`src/rtl/mux2a1_cuatrobits_tx.sv`:
```
`default_nettype none
// ============================================================================
// Module   : mux2a1_cuatrobits_tx
// Purpose  : Two-lane 4-bit buffered 2:1 interleaver; emits lane0, lane1,
//            lane0, ... on one registered output stream.
// Revision : 1.0 - initial release
// ============================================================================
module mux2a1_cuatrobits_tx #(
    parameter int FIFO_DEPTH = 4
) (
    input  logic       clk_8f,
    input  logic       reset,
    input  logic       valid_in0,
    input  logic [3:0] data_in0,
    output logic       ready_in0,
    input  logic       valid_in1,
    input  logic [3:0] data_in1,
    output logic       ready_in1,
    output logic       valid_out,
    output logic [3:0] data_out,
    output logic [7:0] words_sent
);

    localparam int c_PTR_W = (FIFO_DEPTH > 1) ? $clog2(FIFO_DEPTH) : 1;
    localparam int c_CNT_W = c_PTR_W + 1;
    localparam logic [c_CNT_W-1:0] c_FULL = c_CNT_W'(FIFO_DEPTH);

    logic [1:0]      w_valid_in;
    logic [1:0][3:0] w_data_in;
    logic [1:0]      w_ready;
    logic [1:0]      w_push;
    logic [1:0]      w_pop;
    logic [1:0][3:0] w_head;
    logic            w_pop_sel;
    logic [3:0]      w_head_sel;

    logic            r_sel;
    logic            r_valid_out;
    logic [3:0]      r_data_out;
    logic [7:0]      r_words_sent;

    assign w_valid_in = {valid_in1, valid_in0};
    assign w_data_in  = {data_in1, data_in0};

    generate
        for (genvar gi = 0; gi < 2; gi++) begin : g_lane
            logic [3:0]         r_mem [FIFO_DEPTH];
            logic [c_PTR_W-1:0] r_wr_ptr;
            logic [c_PTR_W-1:0] r_rd_ptr;
            logic [c_CNT_W-1:0] r_count;

            // Ready looks only at registered occupancy, never at a same-cycle pop.
            assign w_ready[gi] = ~reset & (r_count < c_FULL);
            assign w_push[gi]  = w_valid_in[gi] & w_ready[gi];
            assign w_pop[gi]   = (r_sel == 1'(gi)) & (r_count != '0);
            assign w_head[gi]  = r_mem[r_rd_ptr];

            always_ff @(posedge clk_8f) begin
                if (w_push[gi]) begin
                    r_mem[r_wr_ptr] <= w_data_in[gi];
                end
            end

            always_ff @(posedge clk_8f) begin
                if (reset) begin
                    r_wr_ptr <= '0;
                    r_rd_ptr <= '0;
                    r_count  <= '0;
                end else begin
                    if (w_push[gi]) begin
                        r_wr_ptr <= r_wr_ptr + 1'b1;
                    end
                    if (w_pop[gi]) begin
                        r_rd_ptr <= r_rd_ptr + 1'b1;
                    end
                    case ({w_push[gi], w_pop[gi]})
                        2'b10:   r_count <= r_count + 1'b1;
                        2'b01:   r_count <= r_count - 1'b1;
                        default: r_count <= r_count;
                    endcase
                end
            end
        end
    endgenerate

    // The selector never skips an empty lane; that keeps the k-th words paired.
    assign w_pop_sel  = w_pop[r_sel];
    assign w_head_sel = w_head[r_sel];

    always_ff @(posedge clk_8f) begin
        if (reset) begin
            r_sel        <= 1'b0;
            r_valid_out  <= 1'b0;
            r_data_out   <= 4'h0;
            r_words_sent <= 8'd0;
        end else if (w_pop_sel) begin
            r_sel        <= ~r_sel;
            r_valid_out  <= 1'b1;
            r_data_out   <= w_head_sel;
            r_words_sent <= r_words_sent + 8'd1;
        end else begin
            r_valid_out  <= 1'b0;
        end
    end

    assign ready_in0  = w_ready[0];
    assign ready_in1  = w_ready[1];
    assign valid_out  = r_valid_out;
    assign data_out   = r_data_out;
    assign words_sent = r_words_sent;

endmodule
`default_nettype wire

```
`config.mk`:
```
export PLATFORM = ihp-sg13g2
export DESIGN_NAME = mux2a1_cuatrobits_tx
export DESIGN_NICKNAME = d
export VERILOG_FILES = /design/src/rtl/mux2a1_cuatrobits_tx.sv
export SDC_FILE = /design/constraint.sdc
export NUM_CORES = 1
export LEC_CHECK = 0
export ABC_AREA = 1
export ABC_CLOCK_PERIOD_IN_PS = 800
export BUFFER_PORTS_ARGS = -buffer_cell sg13g2_buf_4
export CORE_MARGIN = 24
export CORE_UTILIZATION = 30
export CTS_CLUSTER_SIZE = 8
export DETAILED_ROUTE_END_ITERATION = 16
export PLACE_DENSITY = 0.48
export SYNTH_ARGS = -nofsm -noshare
export SYNTH_HDL_FRONTEND = slang
export SYNTH_SLANG_ARGS = --single-unit
```
`constraint.sdc`:
```
create_clock -name clk_8f -period 0.8 [get_ports clk_8f]
set_input_delay 0 -clock clk_8f [delete_from_list [all_inputs] [get_ports clk_8f]]
set_output_delay 0 -clock clk_8f [all_outputs]
set_load 0.05 [all_outputs]
```
==> results of run 1 <==
## logic make-up after synthesis
| logic type | count (synthesis) |
|---|---|
| buffers and inverters | 53 |
| flip-flops | 64 |
| other | 1 |
| AO/OA/AOI/OAI | 76 |
| AND/OR/NAND/NOR | 155 |
| XOR/XNOR | 2 |
## metal layers
layer,vias up,share of wire,track usage
Metal5,-,0,0
Metal4,0,0.017,0
Metal3,27,0.46,0.07675
Metal2,1186,0.52,0.1010
Metal1,1516,-,-
## timing repair
| action | 4_1_cts | 5_1_grt |
|---|---|---|
| setup buffers | 15 | 10 |
| hold endpoints to repair | 40 | 0 |
| hold buffers | 11 | 0 |
| resized for setup | 35 | 40 |
| pin swaps | 16 | 19 |
| setup endpoints to repair | 64 | 71 |
## stage by stage
step	area (µm²)	cells	worst slack, ns	power, mW	setup TNS, ns
after CTS	7782	547	-0.1120	11.20	-3.056
final	8023	552	-0.1436	11.44	-2.750
after detailed placement	6837	492	-0.1096	8.252	-3.073
after floorplan	6022	414	-0.2188	7.285	-6.504
after global routing	8023	552	-0.2359	12.05	-7.597
after global placement	6837	492	-0.08755	8.236	-2.447
## registers in the layout, indices dropped and copies added, names as in the netlist, named ones only
signal,flops
words_sent,8
g_lane.r_wr_ptr,4
g_lane.r_mem,32
data_out,4
g_lane.r_count,6
r_sel,1
g_lane.r_rd_ptr,4
valid_out,1
## final cells by class
cell class / instances / area, µm²
clock buffers: 30 / 486.3
flip-flops and latches: 64 / 3159
repair buffers: 116 / 1384
tie cells: 64 / 464.5
fillers: 1121 / 9821
inverters: 45 / 292.1
multi-input cells: 233 / 2237
## cell usage in the layout (no fill, tap or decap), drive strengths merged
cell,netlist,routed
a21o,1,1
a21oi,20,20
a22oi,1,1
and3,2,2
buf,8,135
dfrbpq,64,64
dlygate4sd3,0,11
inv,45,45
nand2,72,72
nand2b,6,6
nand3,18,18
nor2,31,31
nor2b,8,8
nor3,18,18
o21ai,54,54
tiehi,1,64
xnor2,1,1
xor2,1,1
## report_power, final
part	total [mW]	internal (mW)	switching, mW
logic	3.07	1.41	1.66
clock network	2.64	1.69	0.958
registers	5.72	5.43	0.289
total	11.4	8.53	2.91
## worst paths after layout
path | start | endpoint | depth (start not counted)
setup reg to reg | g_lane[1].r_count[2]$_SDFFE_PP0P_ | g_lane[1].r_count[1]$_SDFFE_PP0P_ | 7
setup / recovery | g_lane[1].r_count[2]$_SDFFE_PP0P_ | g_lane[1].r_count[1]$_SDFFE_PP0P_ | 7
hold reg to reg | g_lane[0].r_mem[3][2]$_DFFE_PP_ | g_lane[0].r_mem[3][2]$_DFFE_PP_ | 2
hold / removal | valid_in1 | g_lane[1].r_mem[1][3]$_DFFE_PP_ | 5
## tightest hold or removal path, cell delays in order
cell,delay [ns]
buf_4,0.06
nand2_2,0.06
nor2_2,0.05
nand2_2,0.08
o21ai_1,0.07
==> metrics.txt, run 1 <==
mux share of post-synthesis cell area 0; Via-to-Cell Ratio 4.944; DR WL Metal4 179 µm; Post-Syn Area about 5500 µm²; routed length on Metal3 4865 µm; Worst EP required 1.00 ns; failing checks fanout limit, setup timing; Initial Utilization 0.3070; DIE HEIGHT between 150 and 200 µm; DR WL/cell 19.02 µm; Slew headroom 0.9191; max-fanout violation count 1; most common cell in the netlist dfrbpq_1; post-synth top area share 0.5724; outcome complete, but fails checks; register bit total from synthesis between 60 and 70; Final setup viols 60; total track usage 0.04384; Tcrit/Tclk final 1.179; Min Hold Slack between 0.02 and 0.025 ns; Ports 27; CP Launch Type flip-flop; Core ar. roughly 18000 µm²; Overflow after GRT 0; row count 35; synth top area cells dfrbpq_1, o21ai_1, nand2_1; most frequent cells after synthesis dfrbpq_1, nand2_1, o21ai_1; crit path kind reg -> reg; critical path, cell by cell nor2_2 > nand2_2 > inv_4 > nand3_1 > buf_1 > nor2b_2 > nor3_2; Final Hold Viols 0; Pwr per Cell Area around 1400 nW/µm²; Tmin final approximately 0.94 ns; clk slew on worst S/H paths about 0.03 ns; Worst EP arrival approximately 1.2 ns; wire length on Metal2 5454 µm; biggest area consumer among synthesized cells dfrbpq_1; dpl hpwl approximately 7600 µm; CTS tree done; CP Max Fanout 5; final worst slack -0.1436 ns; clock buffer count from CTS 17; Worst Tran Pin Value 0.2028 ns; ANT nets after route 0; HP Class in -> reg; CP peak stage delay between 0.2 and 0.25 ns; DRT Pass-1 Iters 4; Die ar. roughly 34000 µm²; H-tree levels 4; antenna cells 0; final wirelength between 10000 and 15000 µm; drt first-iter violations just over 80; Ys Warns 1; CP bufs+invs 2; post-synthesis simple-gate area fraction 0.2339; CP delay by family, top simple AND/OR/NAND/NOR gates; R2R Setup Slk -0.14 ns; Syn Area/Cell ~16 µm²; Leak Pwr 658.6 nW; # clock sinks 64; Yosys cell types 23; Compound-Gate Fraction of Synth Area 0.1269; pin count of the biggest net entering global routing 17; Clock Tree Buf Depth 2; Final GP Congestion approximately 0.49; synth-to-layout area growth 46.47%; port buffer count 26; nets approximately 550; initial antenna violation count 0; share of post-route cells with drive strength above 1 0.2899; DRC viols 0; largest family of logic cells by synthesized area simple AND/OR/NAND/NOR gates; first-pass GRT wire length ~17000 µm; Core Util, Final 0.4496; via count approximately 2700; Peak supply drop 20.84 mV; Worst Setup End Kind flip-flop; max_cap viols 0; vias in the first global route between 2000 and 3000; CTS root buf buf_4; Clk Latency, worst-skew pair 0.33 ns; die width roughly 180 µm; post-synthesis cell count about 350; sequential fraction of the synthesis area 0.5724; fmax between 1000 and 1500 MHz; Max stage delay cell, worst path dfrbpq_2; Slew Viols, Final 0; Tap Count 0; top_reg_cell synth dfrbpq_1; RSZ-0062 raised after global routing yes; post-synthesis xor/xnor area fraction 0.005300; Setup Skew 0.002694 ns
Note: power is estimated with default switching activity, not from simulation.
==> run 2: changes to the inputs <==
--- a/config.mk
+++ b/config.mk
@@ -14,2 +14,3 @@
 export DETAILED_ROUTE_END_ITERATION = 16
+export GPL_TIMING_DRIVEN = 0
 export PLACE_DENSITY = 0.48
==> constraint.sdc (replaced) <==
create_clock -name clk_8f -period 0.8 [get_ports clk_8f]
set_input_delay 0.24 -clock clk_8f [delete_from_list [all_inputs] [get_ports clk_8f]]
set_output_delay 0.24 -clock clk_8f [all_outputs]
set_load 0.05 [all_outputs]
==> run 2 against run 1 <==
The flow still finishes with violations (fanout limit, setup timing). Critical endpoint is now data_out[3]$_SDFFE_PP0P_. Flip-flop and latch count unchanged. Setup slack got worse by 0.055 ns. Critical path depth increased by 3. Count of clock-buffer cells in the layout increased by 1.
==> metrics.txt, run 2 (same netlist as run 1, synthesis figures left out) <==
outcome complete, but fails checks (unchanged); failing checks fanout limit, setup timing (unchanged); row count 35 (unchanged); pin count of the biggest net entering global routing 17 (unchanged); Most flops, register g_lane.r_mem (unchanged); DR WL/cell 19.95 µm (was 19.02 µm); initial antenna violation count 0 (unchanged); drt first-iter violations 53 (was 82); Max stage delay cell, worst path dfrbpq_2 (unchanged); fin area 8020 µm² (was 8023 µm²); Final GP Congestion 0.4885 (was 0.4886); clk slew on worst S/H paths 0.03 ns (about the same); Ports 27 (unchanged); Final Hold Viols 0 (unchanged); CP bufs+invs 4 (was 2); Overflow after GRT 0 (unchanged); Tcrit/Tclk final 1.248 (was 1.179); Worst Setup End Kind flip-flop (unchanged); via count 2670 (was 2729); setup slack at placement -0.4404 ns (was -0.1096 ns); Leak Pwr 663.2 nW (was 658.6 nW); Setup Skew 0.002344 ns (was 0.002694 ns); Final setup viols 77 (was 60); Power Total 11.88 mW (was 11.44 mW); die width 183.1 µm (unchanged); Clock Tree Buf Depth 2 (unchanged); fmax 1002 MHz (was 1060 MHz); ANT nets after route 0 (unchanged); share of post-route cells with drive strength above 1 0.3134 (was 0.2899); combinational share of power 0.294 (was 0.269); RSZ-0062 raised after global routing yes (unchanged); DIE HEIGHT 183.1 µm (unchanged); wire length on Metal2 5956 µm (was 5454 µm); max_cap viols 0 (unchanged); synth-to-layout area growth 46.41% (was 46.47%); Core ar. 17840 µm² (unchanged); Min Hold Slack 0.1474 ns (was 0.02282 ns); Worst EP arrival 1.20 ns (was 1.15 ns); Initial Utilization 0.3070 (unchanged); DRC viols 0 (unchanged); port buffer count 26 (unchanged); Tap Count 0 (unchanged); Pwr per Cell Area 1481 nW/µm² (was 1425 nW/µm²); CP delay by family, top simple AND/OR/NAND/NOR gates (unchanged); Via-to-Cell Ratio 4.981 (was 4.944); Clk Latency, worst-skew pair 0.33 ns (about the same); H-tree levels 4 (unchanged); Slew headroom 0.9255 (was 0.9191); # clock sinks 64 (unchanged); crit path kind reg -> reg (unchanged); CTS Hold Bufs 0 (was 11); commonest non-fill, non-tap cell in the layout tiehi (unchanged); final wirelength 10690 µm (was 10500 µm); max FFs per register 32 (unchanged); CP Max Fanout 5 (unchanged); DRT Pass-1 Iters 4 (unchanged); dpl hpwl 7265 µm (was 7630 µm); critical path, cell by cell buf_8 > inv_8 > nand2_2 > nand2_2 > nand2_2 > inv_4 > nor2_2 > buf_1 > nand2b_1 > o21ai_1 (was nor2_2 > nand2_2 > inv_4 > nand3_1 > buf_1 > nor2b_2 > nor3_2); clock buffer count from CTS 17 (unchanged); Die ar. 33530 µm² (unchanged); DR WL Metal4 125 µm (was 179 µm); total track usage 0.04493 (was 0.04384); CTS root buf buf_4 (unchanged); nets 536 (was 553); antenna cells 0 (unchanged); routed length on Metal3 4610 µm (was 4865 µm); vias in the first global route 2826 (was 2891); most frequent cells in the layout tiehi, buf_1, o21ai_1 (unchanged); HP Class in -> reg (unchanged); final worst slack -0.1982 ns (was -0.1436 ns); CP peak stage delay 0.20 ns (was 0.21 ns); Switch Pwr 3.003 mW (was 2.906 mW); max-fanout violation count 1 (unchanged); Slew Viols, Final 0 (unchanged); Peak supply drop 18.74 mV (was 20.84 mV); Tmin final 0.9982 ns (was 0.9436 ns); CP Launch Type flip-flop (unchanged); Worst Tran Pin Value 0.1868 ns (was 0.2028 ns); part of the power in registers 0.482 (was 0.500); Critical Path Most Common Cell nand2_2; Sw Share 0.2528 (was 0.2541); Area after DPL 6454 µm² (was 6837 µm²); first-pass GRT wire length 17030 µm (was 16690 µm); Clock power frac 0.224 (was 0.231); Setup TNS -8.010 ns (was -2.750 ns); Worst EP required 1.00 ns (about the same); Pint 8.874 mW (was 8.530 mW); CTS tree done (unchanged)
[run 2: cell types whose count changed in the layout (fill, tap and decap cells not counted), moves of 3 or more]
cell           delta
dlygate4sd3_1    -11
dfrbpq_1          -6
inv_1             -3
buf_1             -6
dfrbpq_2          +6
buf_4             -6
buf_8            +12
buf_2             -6
[run 2: area by class of cell]
cell class	instances	area (µm²)
plain buffers	8	90.72
clock buffers	31	493.5
fillers	1109	9825
inverters	45	326.6
multi-input cells	233	2224
flip-flops and latches	64	3170
tie cells	64	464.5
repair buffers	91	1250
[run 2: power by group through the flow]
| stage | clock, mW | combinational (mW) | sequential (mW) |
|---|---|---|---|
| 5_1_grt | 2.89 | 3.83 | 5.79 |
| 4_1_cts | 2.73 | 3.09 | 5.74 |
| 2_1_floorplan | 0 | 1.39 | 5.89 |
| 3_5_place_dp | 0 | 2.16 | 5.80 |
| 3_3_place_gp | 0 | 2.11 | 5.80 |
| 6_report | 2.66 | 3.49 | 5.73 |
[run 2: worst paths after layout]
check | start | end | slack, ns | cells past startpoint
max | g_lane[1].r_count[2]$_SDFFE_PP0P_ | data_out[3]$_SDFFE_PP0P_ | -0.20 | 10
min | data_in0[3] | g_lane[0].r_mem[3][3]$_DFFE_PP_ | 0.15 | 3
max reg2reg | g_lane[1].r_count[2]$_SDFFE_PP0P_ | data_out[3]$_SDFFE_PP0P_ | -0.20 | 10
min reg2reg | g_lane[1].r_mem[3][1]$_DFFE_PP_ | g_lane[1].r_mem[3][1]$_DFFE_PP_ | 0.29 | 2
[run 2: worst min-delay path, stage by stage]
cell and delay, ns:
buf_4 0.06, inv_1 0.07, o21ai_1 0.07
[run 2: through the flow]
stage / utilization / std cells
4_1_cts: 0.4322 / 522
3_5_place_dp: 0.3617 / 447
5_1_grt: 0.4494 / 536
6_report: 0.4494 / 536
3_3_place_gp: 0.3588 / 440
2_1_floorplan: - / 414
[run 2: per-layer routing]
metal | vias up | share of wire | GRT usage
Metal1 | 1486 | - | -
Metal2 | 1167 | 0.56 | 0.1113
Metal3 | 17 | 0.43 | 0.07261
Metal4 | 0 | 0.012 | 0
Metal5 | - | 0 | 0
[run 2: repair_timing]
action                     in CTS  in global routing
setup buffers                  47                 24
setup endpoints to repair      75                 79
pin swaps                      22                 23
gates resized for setup        79                 36
==> run 3: changes to the inputs <==
- BUFFER_PORTS_ARGS: -buffer_cell sg13g2_buf_4 -> -buffer_cell sg13g2_buf_2
==> run 3 against run 2 <==
The flow still finishes with violations (fanout limit, setup timing). Via count hardly changed. Non-clock buffer count stayed put. Critical path depth down 8. Largest power group unchanged.
==> metrics.txt, run 3 (same netlist as run 1, synthesis figures left out) <==
CTS root buf buf_4 (unchanged); hold_sp data_in0[3] (unchanged); synth-to-layout area growth 43.82% (was 46.41%); clk slew on worst S/H paths 0.03 ns (about the same); critical path launch point g_lane[1].r_count[2]$_SDFFE_PP0P_ (unchanged); first-pass GRT wire length 16830 µm (was 17030 µm); critical path, cell by cell nor2_2 > buf_8 (was buf_8 > inv_8 > nand2_2 > nand2_2 > nand2_2 > inv_4 > nor2_2 > buf_1 > nand2b_1 > o21ai_1); Metal3 Use GR 0.07354 (was 0.07261); R2R Setup Slk -0.16 ns (was -0.20 ns); hold path cells 3 (unchanged); Core ar. 17840 µm² (unchanged); failing checks fanout limit, setup timing (unchanged); routed length on Metal3 4765 µm (was 4610 µm); Pwr per Cell Area 1492 nW/µm² (was 1481 nW/µm²); Slew Viols, Final 0 (unchanged); CP Max Fanout 2 (was 5); Overflow after GRT 0 (unchanged); dpl hpwl 7250 µm (was 7265 µm); fmax 1027 MHz (was 1002 MHz); via count 2668 (was 2670); max_cap viols 0 (unchanged); Tmin final 0.9738 ns (was 0.9982 ns); Tcrit/Tclk final 1.217 (was 1.248); Reg2Reg Capture Point g_lane[1].r_count[2]$_SDFFE_PP0P_ (was data_out[3]$_SDFFE_PP0P_); H-tree levels 4 (unchanged); Slew headroom 0.9177 (was 0.9255); DR WL Metal4 159 µm (was 125 µm); total track usage 0.04490 (was 0.04493); Core Util, Final 0.4415 (was 0.4494); DRC viols 0 (unchanged); Final Hold Viols 0 (unchanged); filler cell count 1144 (was 1109); clock buffer count from CTS 17 (unchanged); HP Class in -> reg (unchanged); Worst EP arrival 0.73 ns (was 1.20 ns); Clk Latency, worst-skew pair 0.33 ns (about the same); # clock sinks 64 (unchanged); max-fanout violation count 1 (unchanged); commonest non-fill, non-tap cell in the layout tiehi (unchanged); nets 536 (unchanged); RSZ-0062 raised after global routing yes (unchanged); Most flops, register g_lane.r_mem (unchanged); most frequent cells in the layout tiehi, buf_1, o21ai_1 (unchanged); DIE HEIGHT 183.1 µm (unchanged); CTS tree done (unchanged); vias in the first global route 2736 (was 2826); share of post-route cells with drive strength above 1 0.3054 (was 0.3134); Max stage delay cell, worst path dfrbpq_2 (unchanged); Min-Delay Endpoint g_lane[0].r_mem[1][3]$_DFFE_PP_ (was g_lane[0].r_mem[3][3]$_DFFE_PP_); ANT nets after route 0 (unchanged); Final Non-Filler Cells 537 (was 536); Via-to-Cell Ratio 4.968 (was 4.981); drt first-iter violations 92 (was 53); Tap Count 0 (unchanged); CP delay by family, top flip-flops (was simple AND/OR/NAND/NOR gates); Leak Pwr 661.3 nW (was 663.2 nW); outcome complete, but fails checks (unchanged); antenna cells 0 (unchanged); Worst Tran Pin Value 0.2064 ns (was 0.1868 ns); CP Launch Type flip-flop (unchanged); GR peak layer Metal2 (unchanged); Ports 27 (unchanged); Initial Utilization 0.3070 (unchanged); die width 183.1 µm (unchanged); final worst slack -0.1738 ns (was -0.1982 ns); GR Util Metal2 0.1100 (was 0.1113); CTS Hold Bufs 0 (unchanged); CP peak stage delay 0.19 ns (was 0.20 ns); DR WL/cell 19.91 µm (was 19.95 µm); Clock Tree Buf Depth 2 (unchanged); wire length on Metal2 5767 µm (was 5956 µm); port buffer count 26 (unchanged); Final setup viols 75 (was 77); setup slack at placement -0.4471 ns (was -0.4404 ns); Metal4 Track Usage GR 0 (unchanged); Final GP Congestion 0.4862 (was 0.4885); initial antenna violation count 0 (unchanged); Setup Skew 0.005455 ns (was 0.002344 ns); pin count of the biggest net entering global routing 17 (unchanged); crit path kind reg -> out (was reg -> reg); Worst Setup End Kind primary output (was flip-flop); CP bufs+invs 1 (was 4); max FFs per register 32 (unchanged); final wirelength 10690 µm (about the same); reg2reg path depth 9 (was 10); row count 35 (unchanged); Worst EP required 0.56 ns (was 1.00 ns); Die ar. 33530 µm² (unchanged); Inst Count DP 447 (unchanged); Peak supply drop 25.01 mV (was 18.74 mV); DRT Pass-1 Iters 4 (unchanged); worst r2r src g_lane[1].r_count[0]$_SDFFE_PP0P_ (was g_lane[1].r_count[2]$_SDFFE_PP0P_)
==> run 3: worst max-delay path by stage <==
stage	end	slack, ns	depth (start not counted)
6_report	ready_in1	-0.17	2
3_3_place_gp	data_out[1]$_SDFFE_PP0P_	-0.36	8
2_1_floorplan	g_lane[1].r_count[2]$_SDFFE_PP0P_	-0.25	9
5_1_grt	ready_in1	-0.25	2
3_5_place_dp	words_sent[5]$_SDFFE_PP0P_	-0.45	6
4_1_cts	ready_in1	-0.21	2
==> run 3: cell type report <==
type | instances | area (µm²) | area share
Inverter | 45 | 306.6 | 0.03892
Timing Repair Buffer | 92 | 1138 | 0.1444
Buffer | 7 | 81.65 | 0.01036
Clock buffer | 32 | 500.8 | 0.06357
Tie cell | 64 | 464.5 | 0.05896
Sequential cell | 64 | 3168 | 0.4021
Multi-Input combinational cell | 233 | 2219 | 0.2817
==> run 3: worst reg2reg max path: stages (launching register included) <==
cell,delay (ns)
dfrbpq_2,0.21
nor2_2,0.06
buf_2,0.08
a21oi_2,0.11
nand3_1,0.13
nand2_1,0.07
nand2_1,0.06
nand2_1,0.03
nand2_1,0.04
nor2b_1,0.05
==> run 3: what timing repair did <==
item	in CTS	in global routing
pin swaps	32	23
gates resized for setup	96	23
setup buffers	53	14
endpoints found under the setup margin	75	79
==> run 3: through the flow <==
| step | power [mW] | setup TNS (ns) | area, µm² | hold WS, ns |
|---|---|---|---|---|
| final | 11.75 | -6.094 | 7878 | 0.1442 |
| after global routing | 12.37 | -11.59 | 7878 | 0.1215 |
| after detailed placement | 7.894 | -17.41 | 6312 | 0.2816 |
| after CTS | 11.87 | -7.074 | 7771 | 0.1272 |
| after floorplan | 7.287 | -8.351 | 6026 | 0.2657 |
| after global placement | 7.838 | -14.62 | 6261 | 0.2764 |
==> run 3: power by group <==
| group | switching (mW) | internal [mW] |
|---|---|---|
| Clock | 0.979 | 1.72 |
| Sequential | 0.325 | 5.44 |
| Combinational | 1.70 | 1.59 |
==> run 3: routing by layer <==
| metal | vias to the layer above | share of wire |
|---|---|---|
| Metal5 | - | 0 |
| Metal4 | 0 | 0.015 |
| Metal3 | 26 | 0.45 |
| Metal2 | 1160 | 0.54 |
| Metal1 | 1482 | - |
